## src/rtl/seq_divider8.sv

```systemverilog
// Sequential restoring divider: one quotient bit per cycle, zero divisors resolved
// immediately with a saturated quotient and a div_by_zero flag.
//
// state | meaning
// IDLE  | waiting for start; results from the last operation are held
// RUN   | one shift-subtract step per cycle, bit counter counts down to 1
// DONE  | results valid, done pulses; start here launches the next divide
module seq_divider8 #(
    parameter int WIDTH = 8
) (
    input  logic             clk,
    input  logic             rst_n,
    input  logic             start,
    input  logic [WIDTH-1:0] in_a,
    input  logic [WIDTH-1:0] in_b,
    output logic [WIDTH-1:0] quotient,
    output logic [WIDTH-1:0] remainder,
    output logic             busy,
    output logic             done,
    output logic             div_by_zero
);

    localparam int CW = $clog2(WIDTH + 1);

    typedef enum logic [1:0] {IDLE, RUN, DONE} state_t;

    state_t           state, state_nxt;
    logic [CW-1:0]    count;
    logic [WIDTH-1:0] part_rem, dvd, dvs;
    logic [WIDTH:0]   shifted;
    logic [WIDTH+1:0] trial;
    logic             borrow;
    logic [WIDTH-1:0] rem_step, dvd_step;
    logic             accept, last_step;

    // The shifted partial remainder is one bit wider than the divisor, so the
    // trial subtraction keeps an extra borrow bit that serves as the sign.
    always_comb begin
        shifted  = {part_rem, dvd[WIDTH-1]};
        trial    = {1'b0, shifted} - {2'b00, dvs};
        borrow   = trial[WIDTH+1];
        rem_step = borrow ? shifted[WIDTH-1:0] : WIDTH'(trial);
        dvd_step = {dvd[WIDTH-2:0], ~borrow};
    end

    assign last_step = (count == CW'(1));

    always_ff @(posedge clk or negedge rst_n) begin
        if (!rst_n) begin
            state <= IDLE;
        end else begin
            state <= state_nxt;
        end
    end

    always_comb begin
        state_nxt = state;
        accept    = 1'b0;
        busy      = 1'b0;
        done      = 1'b0;
        case (state)
            IDLE: begin
                if (start) begin
                    accept    = 1'b1;
                    state_nxt = (in_b == '0) ? DONE : RUN;
                end
            end
            RUN: begin
                busy = 1'b1;
                if (last_step) state_nxt = DONE;
            end
            DONE: begin
                done = 1'b1;
                if (start) begin
                    accept    = 1'b1;
                    state_nxt = (in_b == '0) ? DONE : RUN;
                end else begin
                    state_nxt = IDLE;
                end
            end
            default: state_nxt = IDLE;
        endcase
    end

    always_ff @(posedge clk or negedge rst_n) begin
        if (!rst_n) begin
            count       <= '0;
            part_rem    <= '0;
            dvd         <= '0;
            dvs         <= '0;
            quotient    <= '0;
            remainder   <= '0;
            div_by_zero <= 1'b0;
        end else if (accept) begin
            if (in_b == '0) begin
                quotient    <= '1;
                remainder   <= in_a;
                div_by_zero <= 1'b1;
                count       <= '0;
            end else begin
                dvd      <= in_a;
                dvs      <= in_b;
                part_rem <= '0;
                count    <= CW'(WIDTH);
            end
        end else if (state == RUN) begin
            part_rem <= rem_step;
            dvd      <= dvd_step;
            count    <= count - CW'(1);
            if (last_step) begin
                quotient    <= dvd_step;
                remainder   <= rem_step;
                div_by_zero <= 1'b0;
            end
        end
    end

endmodule

```

## config.mk

```make
export PLATFORM = ihp-sg13g2
export DESIGN_NAME = seq_divider8
export DESIGN_NICKNAME = d
export VERILOG_FILES = /design/src/rtl/seq_divider8.sv
export SDC_FILE = /design/constraint.sdc
export NUM_CORES = 1
export LEC_CHECK = 0
export BUFFER_PORTS_ARGS = -buffer_cell sg13g2_buf_2
export CORE_MARGIN = 20
export CORE_UTILIZATION = 52
export DETAILED_ROUTE_END_ITERATION = 8
export GPL_TIMING_DRIVEN = 0
export PLACE_DENSITY = 0.77
export SLEW_MARGIN = 15
export SYNTH_ARGS = -nofsm -noshare
export SYNTH_HDL_FRONTEND = slang
export SYNTH_SLANG_ARGS = --single-unit
```

## constraint.sdc

```tcl
create_clock -name clk -period 1.4 [get_ports clk]
set_input_delay 0 -clock clk [delete_from_list [all_inputs] [get_ports clk]]
set_output_delay 0 -clock clk [all_outputs]
set_load 0.01 [all_outputs]
```

==> Word-level counts from Yosys, hierarchy flattened <==
Index checks and enable logic that the tools add are counted.
{ "totals": {"ff_bits": 47, "latch_bits": 0, "ramBits": 0, "rom_bits": 0, "output_inout_bits": 19, "wordCells": 59, "memories": 0} }
{ "op_classes": {"add_sub_neg": 2, "mul": 0, "div_mod_pow": 0, "order_cmp": 0, "eq_ne": 7, "n_shift": 0, "muxes": 31, "n_bitwise": 2, "reduce_logical": 9} }
{ "ops": {"columns": ["cell", "count"], "rows": [
  ["2-to-1 mux 8 bit", 15],
  ["2-to-1 mux 4 bit", 3],
  ["subtractor 9 x 8 -> 10 bit", 1],
  ["logical NOT 8 bit", 1],
  ["2-to-1 mux 1 bit", 8],
  ["2-to-1 mux 2 bit", 4],
  ["inequality test 2 bit, second input constant", 3],
  ["case mux 2 bit (3 select lines)", 1],
  ["AND reduction 2 bit", 3],
  ["== test 4 x 1 -> 1 bit, second input constant", 1],
  ["nonzero test 2 bit", 2],
  ["subtractor 4 x 1 -> 4 bit, second input constant", 1],
  ["AND reduction 3 bit", 1],
  ["== test 2 x 1 -> 1 bit, second input constant", 1],
  ["== test 2 bit, second input constant", 1],
  ["logical NOT 2 bit", 1],
  ["inequality test 2 x 1 -> 1 bit, second input constant", 1],
  ["NOT 1 bit", 2],
  ["OR reduction 2 bit", 1]
]} }

==> Longest topological paths before layout <==
Gate-level depths: netlist of run 1.
{ "depth": {"ltp_word": 5, "ltp_mapped": 10, "mapped_depth_nobuf": 7} }

==> Worst setup path after synthesis of run 1 <==
OpenSTA, ideal clock, no wires.
{ "synth_path": {"kind": "register -> register", "from": "register dvs[0]", "to": "register remainder[0]", "setup_time_ns": 0.131, "arrival_ns": 1.199, "required_time_ns": 1.269, "path_slack_ns": 0.070, "path_stages_with_launch": 10, "period_less_slack_ns": 1.330, "cell_sequence": "dfrbpq_1 > nor2b_2 > a221oi_1 > a21o_2 > nor2_2 > a221oi_1 > buf_2 > buf_8 > a21o_1 > nand4_1"} }
{ "synth_between": {"elab_chain_len": 5} }
{ "synth_lines": {"columns": ["element", "line_no", "rtl"], "rows": [
  ["start: declaration", "29", "logic [WIDTH-1:0] part_rem, dvd, dvs;"],
  ["start signal: assignment", "102", "dvs <= in_b;"],
  ["subtractor 9 x 8 -> 10 bit", "40", "trial = {1'b0, shifted} - {2'b00, dvs};"],
  ["2-to-1 mux 8 bit", "42", "rem_step = borrow ? shifted[WIDTH-1:0] : WIDTH'(trial);"],
  ["2-to-1 mux 8 bit", "110", "if (last_step) begin"],
  ["2-to-1 mux 8 bit", "106", "end else if (state == RUN) begin"],
  ["2-to-1 mux 8 bit", "94", "end else if (accept) begin"],
  ["end signal: assignment", "97", "remainder <= in_a;"],
  ["end signal: assignment", "112", "remainder <= rem_step;"],
  ["end: declaration", "17", "output logic [WIDTH-1:0] remainder,"]
]} }
No other way between the ends. The select of a mux whose other input is x is not followed.
A chain may end at the register's enable or synchronous reset.

==> Final worst setup path of run 1 <==
{ "layout_path": {"from": "register dvd[7]", "to": "register remainder[5]"} }
{ "layout_between": {"elab_chain_len": 5} }
{ "layout_lines": {"columns": ["element", "line_no", "rtl"], "rows": [
  ["start: declaration", "29", null],
  ["start signal: assignment", "101", "dvd <= in_a;"],
  ["start signal: assignment", "108", "dvd <= dvd_step;"],
  ["subtractor 9 x 8 -> 10 bit", "40", null],
  ["2-to-1 mux 8 bit", "42", null],
  ["2-to-1 mux 8 bit", "110", null],
  ["2-to-1 mux 8 bit", "106", null],
  ["2-to-1 mux 8 bit", "94", null]
]} }
No other way between the ends. The select of a mux whose other input is x is not followed.

==> results of run 1 <==
[routing by layer]
metal   GRT usage (%)  part of all wire (%)
Metal5         0.0561                  0.69
Metal4           1.30                   8.6
Metal3           13.2                    42
Metal2           22.4                    49
[cells by family after synthesis]
| group | after synthesis | synth area share, % |
|---|---|---|
| multiplexers | 5 | 1.83 |
| AND/OR/NAND/NOR | 164 | 29.0 |
| XOR/XNOR | 7 | 2.05 |
| buffers and inverters | 34 | 5.56 |
| AO/OA/AOI/OAI | 71 | 15.2 |
| flip-flops | 47 | 46.4 |
[final timing paths]
path	startpoint	end	cells past startpoint
max	dvd[7]	remainder[5]	9
min	in_a[2]	dvd[2]	4
max reg2reg	dvd[7]	remainder[5]	9
min reg2reg	quotient[0]	quotient[0]	2
max in group asynchronous	rst_n	remainder[0]	5
min in group asynchronous	rst_n	quotient[3]	2
[timing repair]
item | 4_1_cts | 5_1_grt
endpoints found under the setup margin | 32 | 33
endpoints found under the hold margin | 11 | 0
pin swaps | 22 | 13
setup buffers | 43 | 6
hold buffers | 11 | 0
gates resized for setup | 34 | 17
[through the flow]
| step | setup TNS [ps] | cell area (um2) |
|---|---|---|
| floorplan | 0 | 4960 |
| global placement | -2510 | 5300 |
| detailed placement | -7370 | 5480 |
| CTS | -771 | 6260 |
| global route | -4380 | 6380 |
| finish | -2600 | 6380 |
[layout make-up]
class                   instances  area share, %
clock buffers                   9           2.05
plain buffers                  14           2.56
flip-flops and latches         47           36.2
clock inverters                 1         0.0853
inverters                      19           1.91
multi-input cells             247           37.7
repair buffers                120           19.4
[synthesized netlist by cell type (9+ instances only)]
cell,count,area share (%)
nor2b_1,9,1.6
nand2b_1,13,2.4
and2_1,10,1.8
nand4_1,13,2.9
nor3_1,12,2.2
a21o_1,16,4.1
dfrbpq_1,47,46
o21ai_1,22,4.0
inv_1,19,2.1
nand2_1,50,7.3
a21oi_1,23,4.2
nand3_1,23,4.2
nor2_1,20,2.9
[sequential cells by signal (all words and copies together) (netlist names)]
| signal | count |
|---|---|
| dvs | 8 |
| remainder | 8 |
| dvd | 8 |
| quotient | 8 |
| state | 2 |
| div_by_zero | 1 |
| part_rem | 8 |
| count | 4 |
[power groups by stage]
stage	Combinational, mW	Sequential, mW	Clock [mW]
finish	3.91	3.02	0.550
global route	4.19	3.07	0.599
CTS	3.56	3.01	0.552
detailed placement	2.85	3.04	0
global placement	2.62	3.04	0
floorplan	1.94	3.01	0
[worst reg2reg max path: stages, from the launching register on]
cell	delay (ps)
dfrbpq_2	220
nand2b_2	120
a221oi_1	170
buf_2	150
buf_1	80
nor2_1	30
a221oi_1	230
xor2_1	250
a21o_1	160
nand4_1	90
==> reports/results.ini, run 1 <==
[run_status]
outcome = finished with violations
violations = negative setup slack

[setup_path]
worst_path_largest_cell_delay_ps = 250
cpMaxStageDelayCell = xor2_1
worst-path-buf-inv = 2
r2r_setup_slack_ps = -240
crit_chain = nand2b_2 > a221oi_1 > buf_2 > buf_1 > nor2_1 > a221oi_1 > xor2_1 > a21o_1 > nand4_1
arrival_ps = 1740
crit_type = reg2reg
critical_path.most_common_cell = a221oi_1
cp_max_fo = 4
start_kind = flip-flop
crit_family = compound AO/OA/AOI/OAI gates
cp-end-kind = flip-flop
cp_data_required_time_ps = 1500

[worst_hold_path]
hold_path.class = in2reg

[sta]
fin_crit_sh_pct = 117
hold_viol = 0
fmax_mhz = 610
relSlewSlack_pct = 83.0
setup_viol = 17
drv_fanout = 0
fin_ws_ps = -238
max_slew.worst_pin.slew_ps = 427
rsz0062_at_grt = true
hold_ws_ps = 31.1
clock_skew_ps = 10.6
report.final.slew_viol_count = 0
period_needed_ps = 1640

[logic_synthesis]
syn-num-nets = 347
synth_area_um2 = 4960
yosys_warnings = 1
synth_cells = 328
ys_ff_latch = 47
synth_seq_area_share_pct = 46.4
syn_area_per_cell_um2 = 15.1
synth_cell_types = 34
synth_top_flop_cell = dfrbpq_1

[clocking]
htree_levels = 3
cts-buffers-inserted = 9
cts_tree = done
clock_latency_ps = 240
clock_tree.root_cell = buf_4
cts_sinks = 47
clk_pin_slew_ps = 40
cts_buffer_depth = 2

[global_routing]
antenna_found_initial = 0
grt_usage_pct = 8.91
grt_pass1_wl_um = 18900
grt_overflow = 0
grt_pass1_vias = 2892
grt_max_degree = 9

[floorplanning]
pin_count = 38
row_count = 25
dieArea_um2 = 19000
dieWidth_um = 138
tap_cells = 0
floorplan.initialDensity_pct = 53.9
core_region_area_um2 = 9210
die_y_um = 138

[final_layout]
fill_cells = 437
multiInputGateArea_um2 = 2410
drive_above_1_share_pct = 21.0
post-route-util_pct = 69.3
final_cell_mix = 60 x buf_1, 50 x buf_2, 49 x nand2_1
final_common_cell = buf_1
fin_cells = 457
ff_latch_area_um2 = 2310
syn_to_final_growth_pct = 28.6
antenna_cells = 0
nNetsFinal = 477

[placement]
dpl.hpwl_um = 8300
dp_cells = 390
port-buffer-count = 37
place_ws_ps = -341
place.gp.congestion = 0.507

[power]
swShare_pct = 34.8
pwr_density_cell_nw_per_um2 = 1170
power.total_mw = 7.48
p_switching_mw = 2.60
p_int_mw = 4.88
power_leakage_nw = 221
p_seq_share_pct = 40.4
ir_drop_uv = 9280
power_frac_comb_pct = 52.3
clockPowerShare_pct = 7.3

[detailed_routing]
vias = 2942
dr.first_iter.drc_count = 238
metal2_length_um = 6140
wl_metal4_um = 1080
via_per_inst = 6.44
routed_wl_um = 12500
first_pass_iters = 4
antenna_left = 0
routedWlPerCell_um = 27.4
drc = 0
wl_metal3_um = 5200

[flow_run]
drv_cap = 0

(Power assumes the default switching activity.)
==> inputs of run 2 (changes only) <==
CORE_UTILIZATION = 58   (was 52)
PLACE_DENSITY = 0.82   (was 0.77)
SKIP_CTS_REPAIR_TIMING = 1   (was not set)
clock period = 1.7 ns   (was 1.4 ns; I/O delays follow)
==> reports/results.ini, run 2 (synthesis results as in run 1) <==
[run_status]
outcome = completed

[global_routing]
antenna_found_initial = 0
grt_overflow = 0
grt_max_degree = 9
grt_usage_pct = 8.15
grt_pass1_wl_um = 16000
grt_pass1_vias = 2594

[floorplanning]
row_count = 23
pin_count = 38
floorplan.initialDensity_pct = 61.9
die_y_um = 132
tap_cells = 0
dieArea_um2 = 17600
core_region_area_um2 = 8010
dieWidth_um = 132

[placement]
place_area_um2 = 5480
port-buffer-count = 37
place.gp.congestion = 0.490
dp_cells = 390
dpl.hpwl_um = 8160

[worst_hold_path]
min_to = remainder[5]
worstHoldStart = in_a[5]
hold_depth = 3
hold_path.class = in2reg

[sta]
drv_fanout = 0
fin_crit_sh_pct = 94.7
hold_viol = 0
report.final.slew_viol_count = 0
clock_skew_ps = 5.82
setup_viol = 0
relSlewSlack_pct = 84.4
period_needed_ps = 1610
fmax_mhz = 621
max_slew.worst_pin.slew_ps = 391

[detailed_routing]
wl_metal3_um = 4670
first_pass_iters = 4
antenna_left = 0
routedWlPerCell_um = 25.3
dr.first_iter.drc_count = 147
metal2_length_um = 5150
vias = 2652
routed_wl_um = 10500
via_per_inst = 6.41
wl_metal4_um = 591
drc = 0

[power]
pwr_density_cell_nw_per_um2 = 924
ir_drop_uv = 11100
power_leakage_nw = 169

[final_layout]
antenna_cells = 0
syn_to_final_growth_pct = 18.4
fill_cells = 378
fin_cells = 414
drive_above_1_share_pct = 19.1
fin_area_um2 = 5880
nNetsFinal = 434
final_common_cell = nand2_1
final_cell_mix = 50 x nand2_1, 45 x buf_2, 44 x dfrbpq_1

[clocking]
clock_latency_ps = 230
htree_levels = 3
cts_sinks = 47
clock_tree.root_cell = buf_4
cts_buffer_depth = 2
clk_pin_slew_ps = 50
cts_tree = done
cts-buffers-inserted = 9

[setup_path]
start_kind = flip-flop
cp_max_fo = 8
cp-end-kind = flip-flop
reg2reg_depth = 10
r2r-start = dvd[7]
reg2reg_to = remainder[6]
crit_type = reg2reg
arrival_ps = 1690
cp_data_required_time_ps = 1790
r2r_setup_slack_ps = 90

[flow_run]
drv_cap = 0

-- run 2: worst max-delay path by stage --
stage | slack, ps | from | to
finish | 90 | dvd[7] | remainder[6]
global route | -10 | dvs[0] | remainder[6]
CTS | -100 | part_rem[4] | remainder[6]
detailed placement | -50 | in_b[2] | dvd[7]
global placement | 180 | dvd[7] | remainder[5]
floorplan | 370 | dvs[0] | remainder[0]
-- run 2: cell type report --
| cell class | count | area (um2) | area share, % |
|---|---|---|---|
| plain buffers | 15 | 172 | 2.93 |
| inverters | 19 | 105 | 1.79 |
| flip-flops and latches | 47 | 2310 | 39.3 |
| clock buffers | 9 | 131 | 2.22 |
| repair buffers | 76 | 748 | 12.7 |
| clock inverters | 1 | 5.44 | 0.0926 |
| multi-input cells | 247 | 2410 | 41.0 |
-- run 2: per-stage QoR --
stage | power, mW | hold slack [ps] | TNS [ps] | util, % | setup slack, ps
floorplan | 4.08 | 95.6 | 0 | - | 370
global placement | 4.65 | 172 | 0 | 66.1 | 179
detailed placement | 4.83 | 176 | -310 | 68.4 | -54.7
CTS | 5.27 | -76.4 | -310 | 70.1 | -97.4
global route | 5.74 | 1.06 | -26.3 | 73.3 | -12.6
finish | 5.43 | 17.2 | 0 | 73.3 | 90.5
-- run 2: worst max-delay path, stage by stage, from the launching register on --
cell,delay [ps]
dfrbpq_2,230
nand2b_1,110
a221oi_1,270
nor3_2,130
o21ai_1,110
a221oi_1,80
buf_2,120
buf_8,90
buf_2,110
nand3_1,70
nand4_1,140
-- run 2: layer usage --
metal | track usage, % | share of wire, % | vias to the layer above
Metal1 | - | - | 1348
Metal2 | 20.7 | 49 | 1212
Metal3 | 12.8 | 45 | 85
Metal4 | 0.108 | 5.6 | 7
Metal5 | 0 | 0.65 | -
-- run 2: power breakdown --
part	switching (mW)	total (mW)	internal, mW
clock network	0.229	0.426	0.196
logic	1.35	2.51	1.15
registers	0.266	2.49	2.23
